### src/rtl/dec_disp_pkg.sv
// Shared constants for the multiplexed seven-segment driver.
// Segment patterns are {g,f,e,d,c,b,a}, active-low; anodes are active-low.
package dec_disp_pkg;

    localparam logic [6:0] SEG_0    = 7'b1000000;
    localparam logic [6:0] SEG_1    = 7'b1111001;
    localparam logic [6:0] SEG_2    = 7'b0100100;
    localparam logic [6:0] SEG_3    = 7'b0110000;
    localparam logic [6:0] SEG_4    = 7'b0011001;
    localparam logic [6:0] SEG_5    = 7'b0010010;
    localparam logic [6:0] SEG_6    = 7'b0000010;
    localparam logic [6:0] SEG_7    = 7'b1111000;
    localparam logic [6:0] SEG_8    = 7'b0000000;
    localparam logic [6:0] SEG_9    = 7'b0010000;
    localparam logic [6:0] SEG_DASH = 7'b0111111;
    localparam logic [6:0] SEG_OFF  = 7'b1111111;

    // Inactive level of a single anode line.
    localparam logic AN_OFF = 1'b1;

    // Level of anode line k when digit idx is the one being lit.
    function automatic logic an_bit(input int idx, input int k);
        return (idx == k) ? ~AN_OFF : AN_OFF;
    endfunction

endpackage

### src/rtl/bcd_to_seg.sv
// Combinational BCD to active-low seven-segment decoder; codes 10-15 show a dash.
module bcd_to_seg
    import dec_disp_pkg::*;
(
    input  logic [3:0] bcd,
    output logic [6:0] seg
);

    always_comb begin
        seg = SEG_DASH;
        case (bcd)
            4'd0: seg = SEG_0;
            4'd1: seg = SEG_1;
            4'd2: seg = SEG_2;
            4'd3: seg = SEG_3;
            4'd4: seg = SEG_4;
            4'd5: seg = SEG_5;
            4'd6: seg = SEG_6;
            4'd7: seg = SEG_7;
            4'd8: seg = SEG_8;
            4'd9: seg = SEG_9;
            default: seg = SEG_DASH;
        endcase
    end

endmodule

### src/rtl/dec_scan_display.sv
// Multiplexed common-anode display driver: shadow BCD register, prescaled digit scan,
// registered active-low anode/segment outputs. Define DEC_SCAN_LZ_BLANK_EN for leading-zero blanking.
module dec_scan_display
    import dec_disp_pkg::*;
#(
    parameter int DIGITS   = 4,
    parameter int PRESCALE = 4
) (
    input  logic                  clk,
    input  logic                  reset,
    input  logic                  load,
    input  logic [4*DIGITS-1:0]   bcd_in,
    input  logic                  dis,
    output logic [DIGITS-1:0]     an,
    output logic [6:0]            seg,
    output logic                  frame_done
);

    localparam int IW = (DIGITS > 1) ? $clog2(DIGITS) : 1;
    localparam int PW = (PRESCALE > 1) ? $clog2(PRESCALE) : 1;
    localparam logic [IW-1:0] IDX_MAX = IW'(DIGITS - 1);
    localparam logic [PW-1:0] PCNT_MAX = PW'(PRESCALE - 1);

    logic [DIGITS-1:0][3:0] shadow_q, shadow_d;
    logic [PW-1:0]          pcnt_q, pcnt_d;
    logic [IW-1:0]          idx_q, idx_d;
    logic [DIGITS-1:0]      an_q, an_d;
    logic [6:0]             seg_q, seg_d;
    logic                   frame_done_q, frame_done_d;

    logic       adv;
    logic [3:0] cur_digit;
    logic [6:0] cur_seg;
    logic       cur_blank;

    assign cur_digit = shadow_q[idx_q];

    bcd_to_seg u_bcd_to_seg (
        .bcd (cur_digit),
        .seg (cur_seg)
    );

`ifdef DEC_SCAN_LZ_BLANK_EN
    // lz[k] is set when digit k and every digit above it hold zero; digit 0 always shows.
    logic [DIGITS-1:0] lz;

    always_comb begin
        lz = '0;
        lz[DIGITS-1] = (shadow_q[DIGITS-1] == 4'd0);
        for (int k = DIGITS - 2; k >= 0; k--) begin
            lz[k] = lz[k+1] && (shadow_q[k] == 4'd0);
        end
        lz[0] = 1'b0;
    end

    assign cur_blank = lz[idx_q];
`else
    assign cur_blank = 1'b0;
`endif

    // Scan sequencing and shadow capture; the scan keeps running while disabled.
    always_comb begin
        adv          = (pcnt_q == PCNT_MAX);
        pcnt_d       = adv ? '0 : pcnt_q + 1'b1;
        idx_d        = idx_q;
        if (adv) begin
            idx_d = (idx_q == IDX_MAX) ? '0 : idx_q + 1'b1;
        end
        frame_done_d = adv && (idx_q == IDX_MAX);
        shadow_d     = load ? bcd_in : shadow_q;
    end

    always_comb begin
        for (int k = 0; k < DIGITS; k++) begin
            an_d[k] = an_bit(int'(idx_q), k);
        end
        seg_d = cur_seg;
        if (dis || cur_blank) begin
            an_d  = {DIGITS{AN_OFF}};
            seg_d = SEG_OFF;
        end
    end

    always_ff @(posedge clk or negedge reset) begin
        if (!reset) begin
            shadow_q     <= '0;
            pcnt_q       <= '0;
            idx_q        <= '0;
            an_q         <= {DIGITS{AN_OFF}};
            seg_q        <= SEG_OFF;
            frame_done_q <= 1'b0;
        end else begin
            shadow_q     <= shadow_d;
            pcnt_q       <= pcnt_d;
            idx_q        <= idx_d;
            an_q         <= an_d;
            seg_q        <= seg_d;
            frame_done_q <= frame_done_d;
        end
    end

    assign an         = an_q;
    assign seg        = seg_q;
    assign frame_done = frame_done_q;

endmodule
### config.mk
export PLATFORM = ihp-sg13g2
export DESIGN_NAME = dec_scan_display
export DESIGN_NICKNAME = d
export VERILOG_FILES = /design/src/rtl/dec_disp_pkg.sv /design/src/rtl/bcd_to_seg.sv /design/src/rtl/dec_scan_display.sv
export SDC_FILE = /design/constraint.sdc
export NUM_CORES = 1
export LEC_CHECK = 0
export BUFFER_PORTS_ARGS = -buffer_cell sg13g2_buf_4
export CORE_AREA = 17 17 98 101
export CTS_CLUSTER_SIZE = 7
export DETAILED_ROUTE_END_ITERATION = 10
export DIE_AREA = 0 0 115 118
export GPL_ROUTABILITY_DRIVEN = 0
export SLEW_MARGIN = 10
export SYNTH_ARGS = -nofsm -noshare
export SYNTH_HDL_FRONTEND = slang
export SYNTH_SLANG_ARGS = --single-unit
### constraint.sdc
create_clock -name clk -period 2.7 [get_ports clk]
set_clock_uncertainty 0.15 [all_clocks]
set_input_delay 0.27 -clock clk [delete_from_list [all_inputs] [get_ports clk]]
set_output_delay 0.27 -clock clk [all_outputs]
set_load 0.02 [all_outputs]
==> results of run 1 <==
worst paths after layout:
check / endpoint / slack (ns) / cells after the start / startpoint
max: seg[3] / 1.27 / 5 / idx_q[0]
min reg2reg: pcnt_q[0] / 0.14 / 1 / pcnt_q[0]
min in group asynchronous: shadow_q[4] / 0.10 / 1 / reset
max reg2reg: seg[3] / 1.27 / 5 / idx_q[0]
max in group asynchronous: an[1] / 1.84 / 3 / reset
min: an[0] / 0.04 / 2 / dis
critical path: stages (launching register included):
cell and delay [ns]:
dfrbpq_1 0.25, buf_1 0.19, mux4_1 0.35, or2_2 0.19
o21ai_1 0.09, a221oi_1 0.08
flip-flops by register name (all words and copies together) (netlist names):
name,cells
shadow_q,16
an,4
frame_done,1
idx_q,2
pcnt_q,2
seg,7
where the power goes:
part	internal, mW	switching, mW	total, mW
Combinational	0.0536	0.0409	0.0945
Sequential	0.673	0.00974	0.683
Clock	0.121	0.0984	0.220
cells in the final DEF, fill, tap and decap left out:
| cell type | count |
|---|---|
| a21o_1 | 1 |
| a21oi_1 | 4 |
| a221oi_1 | 2 |
| a22oi_1 | 1 |
| and3_1 | 1 |
| buf_1 | 10 |
| buf_4 | 40 |
| dfrbpq_1 | 32 |
| inv_1 | 16 |
| mux2_1 | 16 |
| mux4_1 | 4 |
| nand2_1 | 6 |
| nand2b_1 | 2 |
| nand3_1 | 3 |
| nor2_1 | 4 |
| nor3_1 | 3 |
| o21ai_1 | 3 |
| or2_1 | 1 |
| or2_2 | 1 |
| xnor2_1 | 3 |
| xor2_1 | 1 |
final cells by class:
class | count | area [µm²]
clock buffer | 9 | 131
fill | 365 | 3300
inverter | 16 | 87.1
multi-input combinational | 56 | 795
sequential | 32 | 1570
timing repair buffer | 41 | 523
stage by stage:
stage / total power, mW / worst slack (ns) / cells
finish: 0.997 / 1.27 / 154
global route: 1.04 / 1.14 / 154
CTS: 1.01 / 1.25 / 154
detailed placement: 0.785 / 1.26 / 145
global placement: 0.783 / 1.32 / 145
floorplan: 0.739 / 1.51 / 110
logic make-up after synthesis:
| group | after synthesis | synth area share (%) |
|---|---|---|
| compound gates | 11 | 4.52 |
| xor+xnor | 4 | 2.26 |
| buf+inv | 22 | 8.12 |
| flops | 32 | 61.0 |
| mux | 20 | 17.2 |
| simple gates | 21 | 6.92 |
routing by layer:
layer	up-vias	GRT usage (%)
Metal1	488	-
Metal2	367	8.92
Metal3	14	7.59
Metal4	0	0
Metal5	-	0
==> reports/results.ini, run 1 <==
[route]
route.detailed.vias_per_inst = 5.64
postRouteAntennaNets = 0
detail_route.drc_violations = 0
wire_per_inst_um = 23.2
drt_iter0_markers = 37
detail_route.wirelength_mm = 3.57
route.vias.total = 869
wl_metal4_um = 48
number_of_optimization_iterations_in_the_first_detailed_route_pass = 4
metal2Wirelength_mm = 1.65
highest_metal_layer_with_signal_wires = Metal4
wl_metal3_mm = 1.87

[sta]
setup_viol_count_final = 0
worst_pin_slew_ns = 0.211
final_min_period_over_clock_period_pct = 53.1
slew-limit-headroom_pct = 91.6
totalNegativeSetupSlack_ns = 0
holdWs_ns = 0.0412
rsz0062_at_grt = false
maxClockFrequency_mhz = 697
finalMaxSlewViolations = 0
final_period_minus_worst_setup_slack_ns = 1.43
finalHoldViolations = 0
max_fanout_violation_count = 0

[clock_tree]
cts-root-to-sink-buffers = 2
post-cts-setup-buffer-count = 0
clock-root-buffer = buf_4
clk_latency_ns = 0.21
cts_tree = built
clkSlewWorstSetupHoldPaths_ns = 0.04
cts.hold.buffers_added = 0
h-tree-depth = 3
clock-sinks = 32
post_cts_resize_count = 0
cts_made_buffers = 9

[synth]
postSynthCellCount = 110
seq_area_frac_synth_pct = 61.0
synth.most_common_cell = dfrbpq_1
synth.distinct_cells = 22
synth_fp_nets = 130
synth_top_cell_area_share_pct = 61.0
ys_seq_elements = 32
synth_ff_type = dfrbpq_1
synth_warnings = 1
avgSynthCellArea_um2 = 23.4
synthTopCellsByCount = 32 x dfrbpq_1, 16 x inv_1, 16 x mux2_1
synth.largest_area_cell = dfrbpq_1
synth.top_cells.by_area = dfrbpq_1 61%, mux2_1 11%, mux4_1 5.9%
netlist_area_um2 = 2570

[cells_and_area]
final_util_pct = 48.5
antenna_cells_inserted = 0
fin_nets = 176
ratio_of_cells_with_drive_above_1_in_the_final_layout_pct = 26.6
synthToLayoutAreaGrowth_pct = 20.7
postLayoutCellArea_um2 = 3100

[power]
max-vdd-ir-drop_v = 0.00101
power-per-cell-area_nw_per_um2 = 321
leakage_nw = 225

[floorplan]
design.portCount = 32
start_util_pct = 40.2
num_rows = 21
die-height_um = 118
die_x_um = 115
core_region_area_um2 = 6400
num_tap_cells = 0
fp.dieArea_um2 = 13600

[global_route]
largest_net_degree_at_the_start_of_global_routing = 9
grt_util_all_layers_pct = 4.10
antenna_violations_before_repair = 0
grt_remaining_overflow = 0
grt_pass1_wl_mm = 5.78
first_global_vias = 947

[status]
run_status = complete, no violations

[placed_design]
dp.final_hpwl_mm = 2.84
place.port_buffers = 31
placed_area_um2 = 2970

[worst_setup_path]
worst-setup-path-type = flip-flop to flip-flop
crit_path_max_fanout = 8
crit_required_ns = 2.63
worst_setup_path_start_kind = flip-flop
setup_crit_end_kind = flip-flop
crit_arrival_ns = 1.36

[worst_hold_path]
hold_path.class = input pin to flip-flop

[run]
maxCapViolCount = 0

Power figures use the tool's default switching activity.
==> run 2, diff against run 1 <==
Settings changed: ABC_AREA from default to 1, CORE_AREA 17 17 98 101 to 17 17 101 104, DIE_AREA 0 0 115 118 to 0 0 118 121.
Clock period 2.7 ns to 1.5 ns, I/O delays scaled along.
==> run 2 against run 1 <==
Compared with the run above: cell count increased by 48%; sequential share of layout area fell by 7.5 points; register-to-register slack got worse by 1.1 ns; synthesized area grew 7.6%; sequential power grew 80%; setup slack got worse by 1.1 ns; synthesized cell count is 48% higher; via count is 32% higher; critical path type unchanged; largest cell class unchanged.
==> reports/results.ini, run 2 <==
[status]
run_status = complete, no violations  ; unchanged

[global_route]
first_global_vias = 1201  ; was 947
grt_remaining_overflow = 0  ; unchanged
grt_pass1_wl_mm = 7.32  ; was 5.78 mm
antenna_violations_before_repair = 0  ; unchanged
largest_net_degree_at_the_start_of_global_routing = 9  ; unchanged
grt_util_all_layers_pct = 4.89  ; was 4.10%

[sta]
rsz0062_at_grt = false  ; unchanged
final.setup.worst_slack_ns = 0.183  ; was 1.27 ns
slew-limit-headroom_pct = 91.0  ; was 91.6%
worst_pin_slew_ns = 0.224  ; was 0.211 ns
final_period_minus_worst_setup_slack_ns = 1.32  ; was 1.43 ns
maxClockFrequency_mhz = 759  ; was 697 MHz
totalNegativeSetupSlack_ns = 0  ; unchanged
final_min_period_over_clock_period_pct = 87.8  ; was 53.1%
max_fanout_violation_count = 0  ; unchanged
finalMaxSlewViolations = 0  ; unchanged
setup_viol_count_final = 0  ; unchanged
finalHoldViolations = 0  ; unchanged

[synth]
synth_ff_type = dfrbpq_1  ; unchanged
synth.distinct_cells = 20  ; was 22
synth.top_cells.by_area = dfrbpq_1 57%, nand2_1 6.3%, mux2_1 5.9%  ; was dfrbpq_1 61%, mux2_1 11%, mux4_1 5.9%
synth.largest_area_cell = dfrbpq_1  ; unchanged
postSynthCellCount = 163  ; was 110
synthSimpleGateAreaFrac_pct = 23.0  ; was 6.92%
synth.most_common_cell = dfrbpq_1  ; unchanged
ys_seq_elements = 32  ; unchanged
netlist_area_um2 = 2770  ; was 2570 µm²
synth_fp_nets = 183  ; was 130
seq_area_frac_synth_pct = 56.7  ; was 61.0%
synth-xor-area-share_pct = 1.05  ; was 2.26%
synth_mux_area_share_pct = 5.90  ; was 17.2%
avgSynthCellArea_um2 = 17.0  ; was 23.4 µm²
synth_top_cell_area_share_pct = 56.7  ; was 61.0%
synthTopCellsByCount = 32 x dfrbpq_1, 25 x inv_1, 24 x nand2_1  ; was 32 x dfrbpq_1, 16 x inv_1, 16 x mux2_1
synth_compound_area_share_pct = 4.72  ; was 4.52%
combinational_family_with_the_most_area_after_synthesis = simple AND/OR/NAND/NOR gates  ; was multiplexers
synth_warnings = 1  ; unchanged

[floorplan]
num_rows = 22  ; was 21
fp.dieArea_um2 = 14300  ; was 13600 µm²
die_x_um = 118  ; was 115 µm
core_region_area_um2 = 6950  ; was 6400 µm²
start_util_pct = 39.8  ; was 40.2%
num_tap_cells = 0  ; unchanged
die-height_um = 121  ; was 118 µm
design.portCount = 32  ; unchanged

[worst_setup_path]
critPathTopFamily = simple AND/OR/NAND/NOR gates  ; was multiplexers
crit_path_max_fanout = 8  ; unchanged
crit_required_ns = 1.45  ; was 2.63 ns
critical-path-max-stage-delay_ns = 0.25  ; was 0.35 ns
crit_path_frequent_cell = nand2_2
setup_crit_end_kind = flip-flop  ; unchanged
slowest_stage = dfrbpq_1  ; was mux4_1
buffer_and_inverter_count_on_the_worst_path = 1  ; unchanged
worst-setup-path-type = flip-flop to flip-flop  ; unchanged
worstPathCellList = buf_1 -> nor2_2 -> nand2_1 -> nand2_2 -> nor2_2 -> nand2_2 -> nand2_2 -> nand2_2 -> nor3_2  ; was buf_1 -> mux4_1 -> or2_2 -> o21ai_1 -> a221oi_1
worst_setup_path_start_kind = flip-flop  ; unchanged
crit_arrival_ns = 1.26  ; was 1.36 ns

[power]
power.share.sequential_pct = 67.1  ; was 68.5%
p_sw_mw = 0.288  ; was 0.149 mW
max-vdd-ir-drop_v = 0.00554  ; was 0.00101 V
power-per-cell-area_nw_per_um2 = 501  ; was 321 nW/µm²
clock_power_share_pct = 21.9  ; was 22.1%
p_int_mw = 1.54  ; was 0.848 mW
leakage_nw = 229  ; was 225 nW
p_sw_share_pct = 15.7  ; was 14.9%
combPwrFrac_pct = 11.0  ; was 9.5%

[worst_hold_path]
hold_path.class = input pin to flip-flop  ; unchanged

[clock_tree]
cts_made_buffers = 9  ; unchanged
clock-root-buffer = buf_4  ; unchanged
clkSlewWorstSetupHoldPaths_ns = 0.04  ; about the same
cts_tree = built  ; unchanged
clock-sinks = 32  ; unchanged
h-tree-depth = 3  ; unchanged
post-cts-setup-buffer-count = 0  ; unchanged
clk_latency_ns = 0.22  ; was 0.21 ns
cts-root-to-sink-buffers = 2  ; unchanged

[cells_and_area]
storage_cell_area_um2 = 1570  ; unchanged
ratio_of_cells_with_drive_above_1_in_the_final_layout_pct = 27.2  ; was 26.6%
final_util_pct = 52.5  ; was 48.5%
antenna_cells_inserted = 0  ; unchanged
synthToLayoutAreaGrowth_pct = 31.8  ; was 20.7%
most-common-layout-cells = 40 x buf_4, 32 x dfrbpq_1, 25 x inv_1  ; was 40 x buf_4, 32 x dfrbpq_1, 16 x inv_1, 16 x mux2_1, 10 x buf_1
mostFrequentLayoutCell = buf_4  ; unchanged
nFillCells = 399  ; was 365
fin_nets = 250  ; was 176
multiInputGateArea_um2 = 958  ; was 795 µm²
regMostFlops = shadow_q  ; unchanged
largest_register_ff_count = 16  ; unchanged

[run]
maxCapViolCount = 0  ; unchanged

[route]
wl_metal3_mm = 1.78  ; was 1.87 mm
route.detailed.vias_per_inst = 5.04  ; was 5.64
detail_route.wirelength_mm = 4.40  ; was 3.57 mm
drt_iter0_markers = 72  ; was 37
wl_metal4_um = 12  ; was 48 µm
wire_per_inst_um = 19.3  ; was 23.2 µm
postRouteAntennaNets = 0  ; unchanged
detail_route.drc_violations = 0  ; unchanged
metal2Wirelength_mm = 2.61  ; was 1.65 mm
route.vias.total = 1149  ; was 869
number_of_optimization_iterations_in_the_first_detailed_route_pass = 4  ; unchanged

[placed_design]
place_ws_ns = 0.200  ; was 1.26 ns
place.port_buffers = 31  ; unchanged
dp.final_hpwl_mm = 3.43  ; was 2.84 mm

[run 2: cell families (layout without fill, tap and decap cells)]
logic type      count (synthesis)  in the layout
compound gates                 14             14
mux                             9              9
simple gates                   74             74
flops                          32             32
xor+xnor                        2              2
buf+inv                        32             97
[run 2: routing by layer]
| layer | share of wire (%) | vias to the layer above | GRT usage [%] |
|---|---|---|---|
| Metal1 | - | 661 | - |
| Metal2 | 59 | 484 | 13.8 |
| Metal3 | 40 | 4 | 6.76 |
| Metal4 | 0.27 | 0 | 0 |
| Metal5 | 0 | - | 0 |
[run 2: timing repair]
action | CTS | global route
hold buffers | 19 | 0
gates resized for setup | 0 | 0
endpoints found under the hold margin | 25 | 0
[run 2: final timing paths]
path,to,cells past startpoint,start,slack [ns]
setup / recovery,seg[3],9,idx_q[0],0.18
hold / removal,shadow_q[4],4,load,0.10
setup reg to reg,seg[3],9,idx_q[0],0.18
hold reg to reg,pcnt_q[0],1,pcnt_q[0],0.12
max in group asynchronous,seg[0],4,reset,0.42
min in group asynchronous,idx_q[0],2,reset,0.37
[run 2: tightest hold or removal path, cell delays in order]
cell	delay, ns
buf_4	0.07
buf_1	0.13
nand2_1	0.06
o21ai_1	0.04
[run 2: final cells by class]
class / instances / area share [%]
Timing Repair Buffer: 61 / 23.0
Multi-Input combinational cell: 99 / 26.3
Sequential cell: 32 / 43.0
Inverter: 27 / 4.13
Clock buffer: 9 / 3.58
[run 2: stage by stage]
step / instances / power, mW / hold WS [ns] / area, µm²
global placement: 200 / 1.40 / 0.107 / 3210
global route: 228 / 1.90 / 0.0973 / 3650
floorplan: 163 / 1.32 / 0.0547 / 2770
CTS: 228 / 1.84 / 0.0963 / 3650
detailed placement: 200 / 1.41 / 0.117 / 3210
finish: 228 / 1.83 / 0.105 / 3650
[run 2: power groups by stage]
stage / registers, mW / clock network (mW) / logic, mW
final: 1.23 / 0.400 / 0.201
after global routing: 1.23 / 0.452 / 0.221
after CTS: 1.23 / 0.413 / 0.203
after detailed placement: 1.24 / 0 / 0.170
after global placement: 1.24 / 0 / 0.167
after floorplan: 1.23 / 0 / 0.0920
==> run 3, diff against run 2 <==
Settings changed: CAP_MARGIN from default to 25, REMOVE_ABC_BUFFERS from default to 1.
==> run 3 against run 2 <==
Compared with the run above: combinational power up 4%; maximum frequency down 11%; hold slack better by 0.015 ns; cell area up 1.4%; die area unchanged; core utilization up 0.73 points; setup slack worse by 0.16 ns; critical path type is now input pin to flip-flop; critical endpoint is now shadow_q[0]; largest cell class unchanged.
==> reports/results.ini, run 3 (synthesized netlist as in run 2, its figures left out) <==
[sta]
finalMaxSlewViolations = 0  ; unchanged
setup_viol_count_final = 0  ; unchanged
max_fanout_violation_count = 0  ; unchanged
finalHoldViolations = 0  ; unchanged
slew-limit-headroom_pct = 91.5  ; was 91.0%
worst_pin_slew_ns = 0.213  ; was 0.224 ns
final_period_minus_worst_setup_slack_ns = 1.48  ; was 1.32 ns
final_min_period_over_clock_period_pct = 98.7  ; was 87.8%
final.setup.worst_slack_ns = 0.0194  ; was 0.183 ns
maxClockFrequency_mhz = 675  ; was 759 MHz
totalNegativeSetupSlack_ns = 0  ; unchanged
rsz0062_at_grt = false  ; unchanged

[power]
power.share.sequential_pct = 66.8  ; was 67.1%
p_int_mw = 1.55  ; was 1.54 mW
power-per-cell-area_nw_per_um2 = 496  ; was 501 nW/µm²
leakage_nw = 227  ; was 229 nW
p_sw_mw = 0.289  ; was 0.288 mW
clock_power_share_pct = 21.8  ; was 21.9%
p_sw_share_pct = 15.8  ; was 15.7%
max-vdd-ir-drop_v = 0.00336  ; was 0.00554 V
combPwrFrac_pct = 11.4  ; was 11.0%

[floorplan]
die_x_um = 118  ; unchanged
start_util_pct = 39.8  ; unchanged
num_rows = 22  ; unchanged
fp.dieArea_um2 = 14300  ; unchanged
num_tap_cells = 0  ; unchanged
die-height_um = 121  ; unchanged
core_region_area_um2 = 6950  ; unchanged
design.portCount = 32  ; unchanged

[clock_tree]
post-cts-setup-buffer-count = 0  ; unchanged
clock-root-buffer = buf_4  ; unchanged
clock-sinks = 32  ; unchanged
clk_latency_ns = 0.22  ; about the same
h-tree-depth = 3  ; unchanged
cts_tree = built  ; unchanged
clkSlewWorstSetupHoldPaths_ns = 0.04  ; about the same
cts_made_buffers = 9  ; unchanged
cts-root-to-sink-buffers = 2  ; unchanged

[global_route]
grt_util_all_layers_pct = 5.19  ; was 4.89%
grt_pass1_wl_mm = 7.78  ; was 7.32 mm
largest_net_degree_at_the_start_of_global_routing = 9  ; unchanged
antenna_violations_before_repair = 0  ; unchanged
first_global_vias = 1321  ; was 1201
grt_remaining_overflow = 0  ; unchanged

[worst_setup_path]
worst_setup_path_start_kind = input pin  ; was flip-flop
buffer_and_inverter_count_on_the_worst_path = 4  ; was 1
critical_path.reg2reg.startpoint = idx_q[1]  ; was idx_q[0]
worst-setup-path-type = input pin to flip-flop  ; was flip-flop to flip-flop
critPathTopFamily = buffers and inverters  ; was simple AND/OR/NAND/NOR gates
worstPathCellList = dlygate4sd3_1 -> buf_4 -> nand2_1 -> dlygate4sd3_1 -> o21ai_1 -> dlygate4sd3_1  ; was buf_1 -> nor2_2 -> nand2_1 -> nand2_2 -> nor2_2 -> nand2_2 -> nand2_2 -> nand2_2 -> nor3_2
reg2regPathDepth = 9  ; unchanged
setup.worst_path.start = bcd_in[0]  ; was idx_q[0]
crit_required_ns = 1.45  ; about the same
slowest_stage = dlygate4sd3_1  ; was dfrbpq_1
rrSetupSlack_ns = 0.26  ; was 0.18 ns
crit_path_max_fanout = 1  ; was 8
worst_r2r_endpoint = seg[3]  ; unchanged
crit_arrival_ns = 1.43  ; was 1.26 ns
crit_path_frequent_cell = dlygate4sd3_1  ; was nand2_2
setup_crit_end_kind = flip-flop  ; unchanged
critical-path-max-stage-delay_ns = 0.38  ; was 0.25 ns

[route]
route.detailed.vias_per_inst = 5.17  ; was 5.04
detail_route.wirelength_mm = 4.59  ; was 4.40 mm
postRouteAntennaNets = 0  ; unchanged
drt_iter0_markers = 69  ; was 72
number_of_optimization_iterations_in_the_first_detailed_route_pass = 4  ; unchanged
wire_per_inst_um = 19.9  ; was 19.3 µm
detail_route.drc_violations = 0  ; unchanged
route.vias.total = 1194  ; was 1149

[cells_and_area]
fin_nets = 253  ; was 250
regMostFlops = shadow_q  ; unchanged
postLayoutCellArea_um2 = 3700  ; was 3650 µm²
mostFrequentLayoutCell = buf_4  ; unchanged
ratio_of_cells_with_drive_above_1_in_the_final_layout_pct = 27.3  ; was 27.2%
storage_cell_area_um2 = 1570  ; unchanged
synthToLayoutAreaGrowth_pct = 33.6  ; was 31.8%
antenna_cells_inserted = 0  ; unchanged
nFillCells = 404  ; was 399
multiInputGateArea_um2 = 958  ; unchanged
largest_register_ff_count = 16  ; unchanged
most-common-layout-cells = 40 x buf_4, 32 x dfrbpq_1, 25 x inv_1  ; unchanged

[placed_design]
place.port_buffers = 31  ; unchanged
placed_area_um2 = 3210  ; about the same
dp.final_hpwl_mm = 3.55  ; was 3.43 mm
place_ws_ns = 0.282  ; was 0.200 ns

[run]
maxCapViolCount = 0  ; unchanged

[worst_hold_path]
hold_path.class = input pin to flip-flop  ; unchanged
timing.hold.worst.start = load  ; unchanged
hold_depth = 4  ; unchanged
worstHoldEndpoint = shadow_q[10]  ; was shadow_q[4]

[status]
run_status = complete, no violations  ; unchanged

## run 3: worst max path at each step
stage	to	slack [ns]	cells past startpoint
after floorplan	seg[3]	0.39	8
after global placement	seg[3]	0.32	8
after detailed placement	seg[3]	0.28	9
after CTS	shadow_q[0]	0.06	6
after global routing	shadow_q[0]	0.006	6
final	shadow_q[0]	0.02	6
## run 3: tightest hold or removal path, cell delays in order
cell and delay, ns:
buf_4 0.07, buf_1 0.14, nand2_1 0.06, o21ai_1 0.04
## run 3: timing repair
action	in CTS	in global routing
resized for setup	0	0
endpoints found under the hold margin	22	1
hold buffers	21	1
endpoints found under the setup margin	0	0
## run 3: metal layers
metal	GRT usage, %	wire [µm]	vias up
Metal5	0	0	-
Metal3	8.09	2020	17
Metal1	-	-	665
Metal2	13.4	2460	512
Metal4	0	106	0
## run 3: power groups by stage
stage / logic [mW] / registers, mW / clock network, mW
2_1_floorplan: 0.0866 / 1.23 / 0
3_3_place_gp: 0.168 / 1.24 / 0
3_5_place_dp: 0.172 / 1.24 / 0
4_1_cts: 0.210 / 1.23 / 0.408
5_1_grt: 0.231 / 1.23 / 0.448
6_report: 0.210 / 1.23 / 0.400
## run 3: area by class of cell
type | instances | share of cell area (%)
clock buffers | 9 | 3.53
flip-flops and latches | 32 | 42.4
repair buffers | 64 | 24.1
inverters | 27 | 4.07
multi-input cells | 99 | 25.9
## run 3: stage by stage
stage               std cells  total power, mW  hold slack (ns)  utilization [%]
floorplan                 158             1.32           0.0547                -
global placement          200             1.40            0.107             46.2
detailed placement        200             1.41            0.115             46.2
CTS                       230             1.84         0.000340             53.0
global route              231             1.91            0.119             53.2
finish                    231             1.83            0.120             53.2
